===== src/rtl/uart_tx16_if.sv =====
// uart_tx16_if: word handshake between the senone send stage (master) and the
// 16-bit UART transmitter (slave). Clock and reset are plain ports on the
// modules, not members of this interface.
interface uart_tx16_if;
   logic [15:0] tx_value;    // word to send, two's complement
   logic        start_tx;    // request to send tx_value
   logic        uart_ready;  // transmitter idle and able to take a word

   // Upstream stage: offers words and watches ready to pace its reads
   modport master (
      output tx_value,
      output start_tx,
      input  uart_ready
   );

   // Transmitter side
   modport slave (
      input  tx_value,
      input  start_tx,
      output uart_ready
   );
endinterface


===== src/rtl/uart_tx16.sv =====
// uart_tx16: serialises one 16-bit word as two back-to-back UART frames
// (start, 8 data bits LSB first, stop) on a registered TX line.
// Optional even-parity bit per frame when the macro UART_TX16_PARITY_EN is
// defined; ports are identical in both builds.
module uart_tx16 #(
   parameter int CLKS_PER_BIT = 434,   // clock cycles per bit, 2..65535
   parameter bit MSB_FIRST    = 1'b1   // 1: high byte first, 0: low byte first
) (
   input  logic        clk,
   input  logic        reset,
   uart_tx16_if.slave  bus,
   output logic        tx,
   output logic        tx_busy,
   output logic [15:0] words_sent
);

   localparam int BAUD_W = (CLKS_PER_BIT > 1) ? $clog2(CLKS_PER_BIT) : 1;
   localparam logic [BAUD_W-1:0] BAUD_LAST = BAUD_W'(CLKS_PER_BIT - 1);

`ifdef UART_TX16_PARITY_EN
   typedef enum logic [2:0] {
      ST_IDLE   = 3'd0,
      ST_START  = 3'd1,
      ST_DATA   = 3'd2,
      ST_PARITY = 3'd3,
      ST_STOP   = 3'd4
   } state_t;
`else
   typedef enum logic [2:0] {
      ST_IDLE   = 3'd0,
      ST_START  = 3'd1,
      ST_DATA   = 3'd2,
      ST_STOP   = 3'd4
   } state_t;
`endif

   state_t              state_q, state_d;
   logic [BAUD_W-1:0]   baud_q, baud_d;
   logic [2:0]          bit_q, bit_d;
   logic                byte_idx_q, byte_idx_d;
   // Low byte is the frame being shifted out; high byte holds the byte that
   // follows, so the whole accepted word lives in this one register.
   logic [15:0]         shift_q, shift_d;
   logic [15:0]         words_q, words_d;
   logic                tx_q, tx_d;
`ifdef UART_TX16_PARITY_EN
   logic                parity_q, parity_d;
`endif

   logic                baud_tick;

   assign baud_tick = (baud_q == BAUD_LAST);

   // State and datapath registers, including the registered TX line
   always_ff @(posedge clk) begin
      if (reset) begin
         state_q    <= ST_IDLE;
         baud_q     <= '0;
         bit_q      <= '0;
         byte_idx_q <= 1'b0;
         shift_q    <= '0;
         words_q    <= '0;
         tx_q       <= 1'b1;
`ifdef UART_TX16_PARITY_EN
         parity_q   <= 1'b0;
`endif
      end else begin
         state_q    <= state_d;
         baud_q     <= baud_d;
         bit_q      <= bit_d;
         byte_idx_q <= byte_idx_d;
         shift_q    <= shift_d;
         words_q    <= words_d;
         tx_q       <= tx_d;
`ifdef UART_TX16_PARITY_EN
         parity_q   <= parity_d;
`endif
      end
   end

   // Next-state logic: bit timing, frame sequencing and word bookkeeping
   always_comb begin
      state_d    = state_q;
      baud_d     = baud_q;
      bit_d      = bit_q;
      byte_idx_d = byte_idx_q;
      shift_d    = shift_q;
      words_d    = words_q;
`ifdef UART_TX16_PARITY_EN
      parity_d   = parity_q;
`endif

      if (state_q != ST_IDLE) begin
         baud_d = baud_tick ? '0 : baud_q + 1'b1;
      end

      case (state_q)
         ST_IDLE: begin
            // Ready is exactly "in IDLE", so start_tx here is an acceptance
            if (bus.start_tx) begin
               state_d    = ST_START;
               baud_d     = '0;
               bit_d      = '0;
               byte_idx_d = 1'b0;
               shift_d    = MSB_FIRST ? {bus.tx_value[7:0], bus.tx_value[15:8]}
                                      : bus.tx_value;
`ifdef UART_TX16_PARITY_EN
               parity_d   = 1'b0;
`endif
            end
         end

         ST_START: begin
            if (baud_tick) begin
               state_d = ST_DATA;
               bit_d   = '0;
            end
         end

         ST_DATA: begin
            if (baud_tick) begin
               // Shift only the active byte; the queued byte stays put
               shift_d = {shift_q[15:8], 1'b0, shift_q[7:1]};
`ifdef UART_TX16_PARITY_EN
               parity_d = parity_q ^ shift_q[0];
`endif
               if (bit_q == 3'd7) begin
`ifdef UART_TX16_PARITY_EN
                  state_d = ST_PARITY;
`else
                  state_d = ST_STOP;
`endif
                  bit_d   = '0;
               end else begin
                  bit_d = bit_q + 3'd1;
               end
            end
         end

`ifdef UART_TX16_PARITY_EN
         ST_PARITY: begin
            if (baud_tick) begin
               state_d = ST_STOP;
            end
         end
`endif

         ST_STOP: begin
            if (baud_tick) begin
               if (!byte_idx_q) begin
                  // Second frame follows the stop bit with no idle gap
                  shift_d    = {8'h00, shift_q[15:8]};
                  byte_idx_d = 1'b1;
                  state_d    = ST_START;
`ifdef UART_TX16_PARITY_EN
                  parity_d   = 1'b0;
`endif
               end else begin
                  words_d    = words_q + 16'd1;
                  byte_idx_d = 1'b0;
                  state_d    = ST_IDLE;
               end
            end
         end

         default: begin
            state_d = ST_IDLE;
         end
      endcase
   end

   // Outputs: TX level is decoded from the upcoming state so it can be
   // registered and still show the start bit on the cycle after acceptance
   always_comb begin
      tx_d = 1'b1;
      case (state_d)
         ST_START:  tx_d = 1'b0;
         ST_DATA:   tx_d = shift_d[0];
`ifdef UART_TX16_PARITY_EN
         ST_PARITY: tx_d = parity_d;
`endif
         default:   tx_d = 1'b1;
      endcase
      bus.uart_ready = (state_q == ST_IDLE);
      tx_busy        = (state_q != ST_IDLE);
   end

   assign tx         = tx_q;
   assign words_sent = words_q;

endmodule


===== src/flat_wrapper.sv =====
// flat-port wrapper written by rule: the top's interface ports become plain ports
module uart_tx16_flat 
#(
   parameter int CLKS_PER_BIT = 434,                                    
   parameter bit MSB_FIRST    = 1'b1                                           
)
  (clk, reset, tx, tx_busy, words_sent, bus_tx_value, bus_start_tx, bus_uart_ready);
  uart_tx16_if bus_i ();
  input  logic clk;
  input  logic reset;
  output logic tx;
  output logic tx_busy;
  output logic [15:0] words_sent;
  input wire logic [$bits(bus_i.tx_value)-1:0] bus_tx_value;
  input wire logic [$bits(bus_i.start_tx)-1:0] bus_start_tx;
  output wire logic [$bits(bus_i.uart_ready)-1:0] bus_uart_ready;
  assign bus_i.tx_value = bus_tx_value;
  assign bus_i.start_tx = bus_start_tx;
  assign bus_uart_ready = bus_i.uart_ready;
  uart_tx16 #(.CLKS_PER_BIT(CLKS_PER_BIT), .MSB_FIRST(MSB_FIRST)) u_core (.clk(clk), .reset(reset), .bus(bus_i), .tx(tx), .tx_busy(tx_busy), .words_sent(words_sent));
endmodule

===== config.mk =====
export PLATFORM = ihp-sg13g2
export DESIGN_NAME = uart_tx16_flat
export DESIGN_NICKNAME = d
export VERILOG_FILES = /design/src/rtl/uart_tx16_if.sv /design/src/rtl/uart_tx16.sv /design/src/flat_wrapper.sv
export SDC_FILE = /design/constraint.sdc
export NUM_CORES = 1
export LEC_CHECK = 0
export BUFFER_PORTS_ARGS = -buffer_cell sg13g2_buf_1
export CORE_ASPECT_RATIO = 0.8
export CORE_UTILIZATION = 40
export DETAILED_ROUTE_END_ITERATION = 12
export HOLD_SLACK_MARGIN = 0.12
export PLACE_DENSITY_LB_ADDON = 0.05
export SLEW_MARGIN = 20
export SYNTH_ARGS = -nofsm -noshare
export SYNTH_HDL_FRONTEND = slang
export SYNTH_SLANG_ARGS = --single-unit
export TNS_END_PERCENT = 10

===== constraint.sdc =====
create_clock -name clk -period 3 [get_ports clk]
set_input_delay 0.6 -clock clk [delete_from_list [all_inputs] [get_ports clk]]
set_output_delay 0.6 -clock clk [all_outputs]
set_load 0.05 [all_outputs]

### After elaboration in Yosys (flattened, before gate mapping)

Index checks and enable logic that the tools add are counted.
W data, S select, Z words.

* flip-flop bits (word level): 49
* bits of input ports: 19
* output and inout port bits: 19
* word-level logic and storage cells: 61

* $add $sub $neg: 3
* eq/ne operators: 12
* muxes and demuxes: 26
* bitwise operators: 1
* reduce and logical (&&, ||, !) cells: 10

Operator list (number)
* $mux W16: 3
* $pmux W16 S3: 1
* $mux W9: 4
* $mux W3: 9
* $add A16 B1 Y16 const B: 1
* $pmux W3 S4: 1
* $reduce_and A5 Y1: 2
* $add A9 B1 Y9 const B: 1
* $eq A9 B9 Y1 const B: 1
* $pmux W3 S3: 1
* $reduce_bool A3 Y1: 3
* $mux W8: 1
* $eq A3 B1 Y1 const B: 2
* $eq A3 B2 Y1 const B: 2
* $eq A3 B3 Y1 const B: 2
* $ne A2 B1 Y1 const B: 3
* $reduce_and A3 Y1: 2
* $mux W1: 4
* $ne A2 B2 Y1 const B: 2
* $pmux W1 S2: 2
* $reduce_and A4 Y1: 1
* $add A3 B1 Y3 const B: 1
* $logic_not A3 Y1: 1
* $reduce_bool A2 Y1: 1
* $not A1 Y1: 1

### Depth between registers and ports, before layout

Gate-level depths: netlist of the first run.

* depth after elaboration: 6
* mapped depth: 9
* gate-level depth less buffers: 6

### Worst setup path before layout of the first run

OpenSTA, ideal clock, no wires.

* path type: register -> output
* start: register u_core.state_q[0]
* end: output bus_uart_ready
* arrival time: 0.829 ns
* required time: 2.400 ns
* slack: 1.571 ns
* stages on the path, launching flop included: 6
* buffers on the path: 3
* cells stage by stage: dfrbpq_1 > buf_8 > or3_1 > buf_4 > inv_1 > buf_1

* cells in the longest elaborated chain, start to end: 1

Ends and longest elaborated chain
* start: declaration: line uart_tx16.sv:37 `state_t state_q, state_d;`
* start signal: assignment: line uart_tx16.sv:68 `state_q <= state_d;`
* $logic_not A3 Y1: line uart_tx16.sv:184 `bus.uart_ready = (state_q == ST_IDLE);`
* end: declaration: line flat_wrapper.sv:16 `output wire logic [$bits(bus_i.uart_ready)-1:0] bus_uart_ready;`

No other way between the ends.

### Worst setup path in the final report of the first run

* start: register u_core.state_q[2]
* end: output bus_uart_ready

Same word-level chain as after synthesis.

==> results of run 1 <==
[registers in the layout, indices dropped and copies added, names as in the netlist]
name               flops
u_core.tx              1
u_core.state_q         3
u_core.shift_q        16
u_core.bit_q           3
u_core.byte_idx_q      1
u_core.words_sent     16
u_core.baud_q          9
[routing by layer]
metal   track usage (%)  share of wire, %
Metal5                0                 0
Metal4                0              0.29
Metal2            14.39                49
Metal3            11.52                51
[layout by cell type, fill, tap and decap left out, drive strengths merged, types with 7 or more instances in the layout]
master  instances
nor2           35
o21ai          11
nand3          31
inv            27
a21oi          34
dfrbpq         49
tiehi          49
a21o            8
a22oi           9
buf            68
nor4           14
nand2          19
xnor2          13
or2             7
nor3           14
[worst max-delay path, stage by stage, from the launching register on]
cell and delay [ns]:
dfrbpq_1 0.24, buf_1 0.13, or3_1 0.15, inv_1 0.12, buf_1 0.15, buf_1 0.23
[cell families (layout without fill, tap and decap cells)]
kind of cell	Yosys count	count (layout)	synth area share (%)
other cells	1	49	0.1456
flops	49	49	48.16
mux	2	2	0.7281
xor+xnor	15	15	4.369
compound gates	66	66	13.35
simple gates	148	148	27.05
buf+inv	40	95	6.189
[metrics by stage]
step	cells	area, sq um	utilization (%)	setup slack (ns)	total power [mW]
4_1_cts	424	5730	46.90	1.129	1.254
6_report	424	5730	46.90	1.143	1.239
3_3_place_gp	408	5561	45.52	1.323	0.9779
3_5_place_dp	408	5561	45.52	1.308	0.9781
5_1_grt	424	5730	46.90	1.047	1.288
2_1_floorplan	369	5333	-	1.571	0.9598
[power breakdown]
group / internal (mW) / switching, mW / total [mW]
Sequential: 0.897 / 0.00518 / 0.902
Combinational: 0.0193 / 0.0441 / 0.0635
Clock: 0.118 / 0.156 / 0.274
Total: 1.03 / 0.205 / 1.24
[area by class of cell]
type                            count  area share (%)
Clock buffer                        9           2.280
Clock inverter                      7          0.6650
Inverter                           20           1.900
Multi-Input combinational cell    231           39.58
Timing Repair Buffer               59           7.473
Sequential cell                    49           41.89
Tie cell                           49           6.206
[worst max-delay path by stage]
stage	start	to	slack, ns	cells past startpoint
2_1_floorplan	u_core.state_q[0]$_SDFF_PP0_	bus_uart_ready	1.57	5
5_1_grt	u_core.state_q[2]$_SDFF_PP0_	bus_uart_ready	1.05	5
4_1_cts	u_core.state_q[2]$_SDFF_PP0_	bus_uart_ready	1.13	5
6_report	u_core.state_q[2]$_SDFF_PP0_	bus_uart_ready	1.14	5
3_5_place_dp	bus_start_tx	u_core.shift_q[2]$_SDFFE_PP0P_	1.31	4
3_3_place_gp	bus_start_tx	u_core.shift_q[2]$_SDFFE_PP0P_	1.32	4
==> summary.md, run 1 <==
| Metric | Value |
|---|---|
| Std cell rows | 26 |
| Num CTS Buffers | 9 |
| Hold_sp | u_core.bit_q[0]$_SDFFE_PP0P_ |
| Residual overflow from global routing | 0 |
| Leakage power | between 400 and 500 nW |
| Number of global-route vias before repair | between 2000 and 3000 |
| Synth top area share | between 40% and 50% |
| # H-tree levels | 3 |
| Remaining DRCs | 0 |
| Die Area | 21550 sq um |
| Worst Path Class, Setup | register to primary output |
| Starting Density | approximately two fifths |
| Final Wtd Congestion | 0.4750 |
| Crit path launch type | register |
| Buffers on Ports | 37 |
| Clock skew | slightly above 0.009 ns |
| Hold endpoint | u_core.bit_q[0]$_SDFFE_PP0P_ |
| Cell taking the most area after synthesis | dfrbpq_1 |
| WL Metal4 | ~28 um |
| Layout overhead on the synthesized area | 14.96% |
| Metal3 Wirelength | 4891 um |
| Status | completed |
| # IOs | 38 |
| Clock Sink Count | slightly below 50 |
| Fillers | 789 |
| Synth warn | 1 |
| Mapped cell area | approximately 5000 sq um |
| Sequential share of the synthesized area | 48.16% |
| Final Hold Vio Count | 0 |
| Dpl hpwl | between 7000 and 8000 um |
| Post-route ant nets | 0 |
| Synthesized instance count | approximately 320 |
| Final Cycle Share | between 60 and 70% |
| Share of cells above drive strength 1 | around 3% |
| Final setup fails | 0 |
| Min Hold Slack | approximately 0.30 ns |
| Worst Setup End Kind | primary output |
| Type of the most critical hold path | register to register |
| Minimum clock period | roughly 1.9 ns |
| Most numerous cell in the Yosys netlist | dfrbpq_1 |
| Largest net degree at the start of global routing | 9 |
| Synth top area cells | dfrbpq_1 (48%), a21oi_1 (6.2%), nand3_1 (5.6%) |
| Slew headroom | between 80% and 90% |
| Global-route wire length before repair | about 16000 um |
| Unrepaired setup endpoints after global routing | false |
| Die height | around 130 um |
| Reg2reg path depth | 7 |
| Synthesized area per cell | ~16 sq um |
| Post-synth top flop | dfrbpq_1 |
| NumNets Final | about 440 |
| Final wirelength | 9562 um |
| Drt wl/cell | 22.55 um |
| Clk buf depth | 2 |
| Hold path depth | 1 |
| Setup_tns | 0 ns |
| Worst Max-Slew Pin Slew | roughly 0.5 ns |
| Vias | between 2000 and 2500 |
| Worst R2R Setup Slack | between 1 and 1.5 ns |
| Post-route Metal2 wirelength | 4642 um |
| Post-cts sizing count | 0 |
| DR iter-0 viols | between 90 and 100 |
| Length of the first detailed-routing pass in iterations | 4 |
| Vias per cell | between 5 and 6 |
| CP Max Fanout | 7 |
| Worst path required time | around 2.4 ns |
| Area of the multi-input gates | around 2300 sq um |
| Synth Register Bits | 49 |
| Width of the die | 159.8 um |
| Post-CTS setup buffer count | 0 |
| Antenna violations before repair | 0 |
| Worst skew pair latency | around 0.24 ns |
| Reg clk slew, reported paths | 0.05 ns |
| Achievable frequency | roughly 0.54 GHz |
| FF/Latch Area | 2400 sq um |
| Top cells by count, synth | dfrbpq_1 (49), nor2_1 (35), a21oi_1 (34) |
| R2r endpoint | u_core.words_sent[13]$_SDFFE_PP0P_ |
| CTS tree | done |
| Max_cap viols | 0 |
| Core ar. | roughly 12000 sq um |
| Max VDD drop | approximately 1.8 mV |
| All-Layer GR Usage | under 10% |
| Pins over their fanout limit | 0 |
| Tap cells | 0 |
| Critical Path AT | approximately 1.3 ns |
| Clk root buf | buf_4 |
| Cell Pwr Density | ~220 nW/um^2 |
| Worst r2r src | u_core.baud_q[5]$_SDFF_PP0_ |
| Slew Limit Fails | 0 |
| Unique cell type count in the Yosys netlist | 32 |
| Cts hold-fix bufs | 0 |
| Inserted Diodes | 0 |
Note: power is estimated with default switching activity, not from simulation.
==> inputs of run 2 (changes only) <==
==> constraint.sdc (replaced) <==
create_clock -name clk -period 1.5 [get_ports clk]
set_input_delay 0.3 -clock clk [delete_from_list [all_inputs] [get_ports clk]]
set_output_delay 0.3 -clock clk [all_outputs]
set_load 0.05 [all_outputs]
==> summary.md, run 2 (synthesis gave the netlist of run 1 again) <==
| Metric | Value |
|---|---|
| Clock Sink Count | 49 (unchanged) |
| Clock skew | 0.005693 ns (was 0.009286 ns) |
| Final Cycle Share | 92.70% |
| Dpl hpwl | 7529 um (was 7314 um) |
| FF/Latch Area | 2402 sq um (was 2400 sq um) |
| Post-cts sizing count | 0 (unchanged) |
| CP Max Fanout | 8 (was 7) |
| Placement Setup Slack | 0.07937 ns (was 1.308 ns) |
| Drt wl/cell | 22.00 um (was 22.55 um) |
| Most frequent cells in the layout | buf_1 (67), tiehi (49), dfrbpq_1 (48), nor2_1 (35), a21oi_1 (34) (was buf_1 (59), dfrbpq_1 (49), tiehi (49), nor2_1 (35), a21oi_1 (34)) |
| Layout overhead on the synthesized area | 17.44% (was 14.96%) |
| Buffers on Ports | 37 (unchanged) |
| Worst setup path end | u_core.shift_q[14]$_SDFFE_PP0P_ (was bus_uart_ready) |
| Switching Fraction | 16.27% (was 16.53%) |
| Final Wtd Congestion | 0.4778 (was 0.4750) |
| Worst Setup End Kind | register (was primary output) |
| Crit path launch type | register (unchanged) |
| Switching power | 0.4032 mW (was 0.2048 mW) |
| Slew headroom | 85.08% (was 80.19%) |
| Type of the most critical hold path | primary input to register (was register to register) |
| Starting Density | 40.79% (unchanged) |
| All-Layer GR Usage | 6.187% (was 6.392%) |
| Critical Path AT | 1.50 ns (was 1.26 ns) |
| Final Hold Vio Count | 0 (unchanged) |
| Final WS setup | 0.1094 ns (was 1.143 ns) |
| Core Util, Final | 47.91% (was 46.90%) |
| Number of global-route vias before repair | 2557 (was 2654) |
| Slew Limit Fails | 0 (unchanged) |
| Post-CTS setup buffer count | 0 (unchanged) |
| Int Pwr | 2.074 mW (was 1.034 mW) |
| Pins over their fanout limit | 0 (unchanged) |
| Vias | 2471 (was 2457) |
| Minimum clock period | between 1 and 1.5 ns |
| Final wirelength | 9572 um (was 9562 um) |
| Gate power share | 5.5% (was 5.1%) |
| Reg clk slew, reported paths | 0.05 ns (about the same) |
| Final setup fails | 0 (unchanged) |
| DR iter-0 viols | 103 (was 92) |
| Core ar. | 12220 sq um (unchanged) |
| Antenna violations before repair | 0 (unchanged) |
| Worst Path Class, Setup | register to register (was register to primary output) |
| NumNets Final | 449 (was 438) |
| Length of the first detailed-routing pass in iterations | 4 (unchanged) |
| Leading cell type in the layout, fill and taps excluded | buf_1 (unchanged) |
| Part of the power in registers | 72.8% (about the same) |
| Achievable frequency | around 0.72 GHz |
| Area of the multi-input gates | 2290 sq um (was 2268 sq um) |
| Std cell rows | 26 (unchanged) |
| # H-tree levels | 3 (unchanged) |
| Die height | 134.8 um (unchanged) |
| Critical Path Start | u_core.state_q[1]$_SDFF_PP0_ (was u_core.state_q[2]$_SDFF_PP0_) |
| Width of the die | 159.8 um (unchanged) |
| Unrepaired setup endpoints after global routing | true (was false) |
| Global-route wire length before repair | 15210 um (was 15780 um) |
| Vias per cell | 5.680 (was 5.795) |
| Remaining DRCs | 0 (unchanged) |
| Hold path depth | 3 (was 1) |
| Status | completed (unchanged) |
| Worst R2R Setup Slack | 0.11 ns (was 1.38 ns) |
| Reg2reg path depth | 7 (unchanged) |
| Clock power frac | 21.7% (was 22.1%) |
| Post-route ant nets | 0 (unchanged) |
| CTS tree | done (unchanged) |
| Worst path required time | 1.61 ns (was 2.40 ns) |
| Die Area | 21550 sq um (unchanged) |
| Num CTS Buffers | 9 (unchanged) |
| Tap cells | 0 (unchanged) |
| # IOs | 38 (unchanged) |
| Leakage power | 405.7 nW (was 410.2 nW) |
| R2r endpoint | u_core.shift_q[14]$_SDFFE_PP0P_ (was u_core.words_sent[13]$_SDFFE_PP0P_) |
| Max_cap viols | 0 (unchanged) |
| Clk buf depth | 2 (unchanged) |
| Largest net degree at the start of global routing | 9 (unchanged) |
| Clk root buf | buf_4 (unchanged) |
| Worst r2r src | u_core.state_q[1]$_SDFF_PP0_ (was u_core.baud_q[5]$_SDFF_PP0_) |
| Worst skew pair latency | 0.24 ns (about the same) |
| Cell Pwr Density | 423.3 nW/um^2 (was 216.2 nW/um^2) |
| Residual overflow from global routing | 0 (unchanged) |
| Cts hold-fix bufs | 0 (unchanged) |
| Share of cells above drive strength 1 | 4.598% (was 3.066%) |
| Inserted Diodes | 0 (unchanged) |
| Fillers | 777 (was 789) |
| Worst Max-Slew Pin Slew | 0.3741 ns (was 0.4966 ns) |
| Max VDD drop | 4.934 mV (was 1.798 mV) |
-- run 2: metal layers --
| layer | vias up | wire (um) | global-route usage [%] |
|---|---|---|---|
| Metal1 | 1332 | - | - |
| Metal2 | 1101 | 4739 | 14.13 |
| Metal3 | 38 | 4747 | 11.01 |
| Metal5 | - | 0 | 0 |
| Metal4 | 0 | 85 | 0 |
-- run 2: power groups by stage --
| stage | clock [mW] | sequential, mW | combinational, mW |
|---|---|---|---|
| detailed placement | 0 | 1.83 | 0.134 |
| floorplan | 0 | 1.83 | 0.0905 |
| global placement | 0 | 1.83 | 0.133 |
| finish | 0.537 | 1.80 | 0.136 |
| global route | 0.605 | 1.80 | 0.153 |
| CTS | 0.558 | 1.80 | 0.134 |
-- run 2: final cells by class --
class | instances | share of cell area (%)
sequential | 49 | 41.04
multi-input combinational | 231 | 39.12
timing repair buffer | 70 | 9.020
tie | 49 | 6.076
clock buffer | 9 | 2.232
inverter | 20 | 1.860
clock inverter | 7 | 0.6510
-- run 2: critical path: stages, from the launching register on --
cell	delay [ns]
dfrbpq_1	0.25
or3_1	0.18
inv_1	0.04
and2_1	0.19
buf_1	0.23
buf_1	0.21
nand2_1	0.09
a21oi_1	0.08
-- run 2: worst min-delay path by stage --
stage	from	to	slack (ns)
final	bus_tx_value[2]	u_core.shift_q[10]$_SDFFE_PP0P_	0.22
after global routing	bus_tx_value[7]	u_core.shift_q[15]$_SDFFE_PP0P_	0.20
after CTS	bus_tx_value[2]	u_core.shift_q[10]$_SDFFE_PP0P_	0.21
after detailed placement	u_core.shift_q[12]$_SDFFE_PP0P_	u_core.shift_q[12]$_SDFFE_PP0P_	0.30
after global placement	u_core.shift_q[15]$_SDFFE_PP0P_	u_core.shift_q[15]$_SDFFE_PP0P_	0.30
after floorplan	u_core.bit_q[0]$_SDFFE_PP0P_	u_core.bit_q[0]$_SDFFE_PP0P_	0.28
-- run 2: per-stage QoR --
step	total power [mW]	TNS (ns)	hold WS, ns	area, sq um	cells
floorplan	1.920	0	0.2750	5333	369
global placement	1.963	0	0.2955	5659	419
detailed placement	1.964	0	0.2973	5659	419
CTS	2.496	0	0.2137	5828	435
global route	2.562	-0.01747	0.2022	5853	435
finish	2.478	0	0.2245	5853	435
==> inputs of run 3 (changes only) <==
--- a/config.mk
+++ b/config.mk
@@ -10,7 +10,7 @@
 export CORE_UTILIZATION = 40
 export DETAILED_ROUTE_END_ITERATION = 12
 export HOLD_SLACK_MARGIN = 0.12
-export PLACE_DENSITY_LB_ADDON = 0.05
+export PLACE_DENSITY = 0.71
 export SLEW_MARGIN = 20
 export SYNTH_ARGS = -nofsm -noshare
 export SYNTH_HDL_FRONTEND = slang
==> summary.md, run 3 (synthesis gave the netlist of run 1 again) <==
| Metric | Value |
|---|---|
| Worst Setup End Kind | register (unchanged) |
| Drt wl/cell | 21.61 um (was 22.00 um) |
| Worst r2r src | u_core.baud_q[2]$_SDFF_PP0_ (was u_core.state_q[1]$_SDFF_PP0_) |
| Post-route ant nets | 0 (unchanged) |
| Critical Path Start | u_core.baud_q[2]$_SDFF_PP0_ (was u_core.state_q[1]$_SDFF_PP0_) |
| Clk root buf | buf_4 (unchanged) |
| Width of the die | 159.8 um (unchanged) |
| Clock skew | 0.005243 ns (was 0.005693 ns) |
| Final Hold Vio Count | 0 (unchanged) |
| Die Area | 21550 sq um (unchanged) |
| Max VDD drop | 6.547 mV (was 4.934 mV) |
| Slew Limit Fails | 0 (unchanged) |
| Largest net degree at the start of global routing | 9 (unchanged) |
| Starting Density | 40.79% (unchanged) |
| Tap cells | 0 (unchanged) |
| CP Max Fanout | 8 (unchanged) |
| DR iter-0 viols | 181 (was 103) |
| Final Wtd Congestion | 0.4994 (was 0.4778) |
| Type of the most critical hold path | primary input to register (unchanged) |
| Antenna violations before repair | 0 (unchanged) |
| Max_cap viols | 0 (unchanged) |
| Buffers on Ports | 37 (unchanged) |
| Worst path required time | 1.63 ns (was 1.61 ns) |
| Clock Sink Count | 49 (unchanged) |
| Leakage power | 406.9 nW (was 405.7 nW) |
| R2r endpoint | u_core.words_sent[13]$_SDFFE_PP0P_ (was u_core.shift_q[14]$_SDFFE_PP0P_) |
| Layout overhead on the synthesized area | 18.17% (was 17.44%) |
| Reg2reg path depth | 7 (unchanged) |
| Worst Max-Slew Pin Slew | 0.3062 ns (was 0.3741 ns) |
| Worst Path Class, Setup | register to register (unchanged) |
| Worst setup path end | u_core.words_sent[13]$_SDFFE_PP0P_ (was u_core.shift_q[14]$_SDFFE_PP0P_) |
| # IOs | 38 (unchanged) |
| # H-tree levels | 3 (unchanged) |
| Number of global-route vias before repair | 2546 (was 2557) |
| NumNets Final | 449 (unchanged) |
| Setup_tns | 0 ns (unchanged) |
| Crit path launch type | register (unchanged) |
| Vias | 2521 (was 2471) |
| Final non-filler cell total | 435 (unchanged) |
| Length of the first detailed-routing pass in iterations | 6 (was 4) |
| Cts hold-fix bufs | 0 (unchanged) |
| All-Layer GR Usage | 6.243% (was 6.187%) |
| Vias per cell | 5.795 (was 5.680) |
| Pins over their fanout limit | 0 (unchanged) |
| Leading cell type in the layout, fill and taps excluded | buf_1 (unchanged) |
| Share of cells above drive strength 1 | 5.747% (was 4.598%) |
| Critical Path AT | 1.56 ns (was 1.50 ns) |
| Std cell rows | 26 (unchanged) |
| Most frequent cells in the layout | buf_1 (62), dfrbpq_1 (49), tiehi (49), nor2_1 (35), a21oi_1 (34) (was buf_1 (67), tiehi (49), dfrbpq_1 (48), nor2_1 (35), a21oi_1 (34)) |
| Core ar. | 12220 sq um (unchanged) |
| Worst R2R Setup Slack | 0.07 ns (was 0.11 ns) |
| CTS tree | done (unchanged) |
| Global-route wire length before repair | 15320 um (was 15210 um) |
| Final wirelength | 9399 um (was 9572 um) |
| Status | completed (unchanged) |
| Slew headroom | 87.79% (was 85.08%) |
| Inserted Diodes | 0 (unchanged) |
| Num CTS Buffers | 9 (unchanged) |
| Final Cycle Share | 95.54% (was 92.70%) |
| Final setup fails | 0 (unchanged) |
| Die height | 134.8 um (unchanged) |
| Remaining DRCs | 0 (unchanged) |
| Achievable frequency | 0.6978 GHz (was 0.7191 GHz) |
| Placed cells | 418 (was 419) |
| Residual overflow from global routing | 0 (unchanged) |
| Fillers | 754 (was 777) |
| Dpl hpwl | 7445 um (was 7529 um) |
| Reg clk slew, reported paths | 0.05 ns (about the same) |
| Minimum clock period | 1.433 ns (was 1.391 ns) |
| Unrepaired setup endpoints after global routing | false (was true) |
| Cell Pwr Density | 420.6 nW/um^2 (was 423.3 nW/um^2) |
| Worst skew pair latency | 0.24 ns (about the same) |
| Clk buf depth | 2 (unchanged) |
-- run 3: cell count changes in the layout (fill, tap and decap cells not counted) --
| cell | previous run | this run |
|---|---|---|
| dfrbpq_1 | 48 | 49 |
| buf_1 | 67 | 62 |
| buf_2 | 2 | 5 |
| dfrbpq_2 | 1 | 0 |
| buf_4 | 9 | 11 |
| nand2_2 | 1 | 0 |
| nand2_1 | 18 | 19 |
| nor4_2 | 3 | 5 |
| nor4_1 | 11 | 9 |
-- run 3: critical path, stage by stage, from the launching register on --
cell,delay (ns)
dfrbpq_1,0.23
or2_1,0.17
or4_1,0.26
buf_2,0.14
buf_4,0.12
nor4_1,0.21
xnor2_1,0.14
nor2_1,0.05
-- run 3: area by class of cell --
class                   count  area (sq um)  area share (%)
repair buffers             70         547.9           9.304
flip-flops and latches     49          2400           40.76
clock buffers               9         130.6           2.218
inverters                  20         108.9           1.848
clock inverters             7         38.10          0.6470
multi-input cells         231          2308           39.19
tie cells                  49         355.6           6.038
-- run 3: report_power, final --
group          switching [mW]  internal [mW]  total [mW]
registers              0.0104           1.79        1.80
logic                  0.0895         0.0423       0.132
clock network           0.305          0.235       0.541
total                   0.405           2.07        2.48
-- run 3: metrics by stage --
stage / power (mW) / setup slack (ns) / hold WS [ns] / util, % / cell area [sq um]
3_3_place_gp: 1.955 / 0.1021 / 0.2934 / 46.30 / 5657
4_1_cts: 2.488 / 0.002973 / 0.2107 / 47.74 / 5833
2_1_floorplan: 1.920 / 0.1595 / 0.2750 / - / 5333
5_1_grt: 2.564 / 0.01033 / 0.2021 / 48.20 / 5890
6_report: 2.477 / 0.06685 / 0.2230 / 48.20 / 5890
3_5_place_dp: 1.957 / 0.01455 / 0.3004 / 46.30 / 5657
-- run 3: routing by layer --
layer,GRT usage (%),vias up,wire (um)
Metal5,0,-,27
Metal3,10.00,76,4155
Metal2,15.75,1109,4905
Metal4,0.02197,2,311
Metal1,-,1334,-
-- run 3: what timing repair did --
| action | in CTS | in global routing |
|---|---|---|
| resized for setup | 0 | 9 |
| setup endpoints to repair | 1 | 13 |
| setup buffers | 1 | 0 |
-- run 3: how the worst min path moves through the flow --
stage                                         start                         endpoint  slack [ns]  cells past startpoint
floorplan              u_core.bit_q[0]$_SDFFE_PP0P_     u_core.bit_q[0]$_SDFFE_PP0P_        0.28                      1
global placement    u_core.shift_q[12]$_SDFFE_PP0P_  u_core.shift_q[12]$_SDFFE_PP0P_        0.29                      2
detailed placement   u_core.shift_q[9]$_SDFFE_PP0P_   u_core.shift_q[9]$_SDFFE_PP0P_        0.30                      2
CTS                                 bus_tx_value[5]  u_core.shift_q[13]$_SDFFE_PP0P_        0.21                      3
global route                        bus_tx_value[7]  u_core.shift_q[15]$_SDFFE_PP0P_        0.20                      3
finish                              bus_tx_value[5]  u_core.shift_q[13]$_SDFFE_PP0P_        0.22                      3
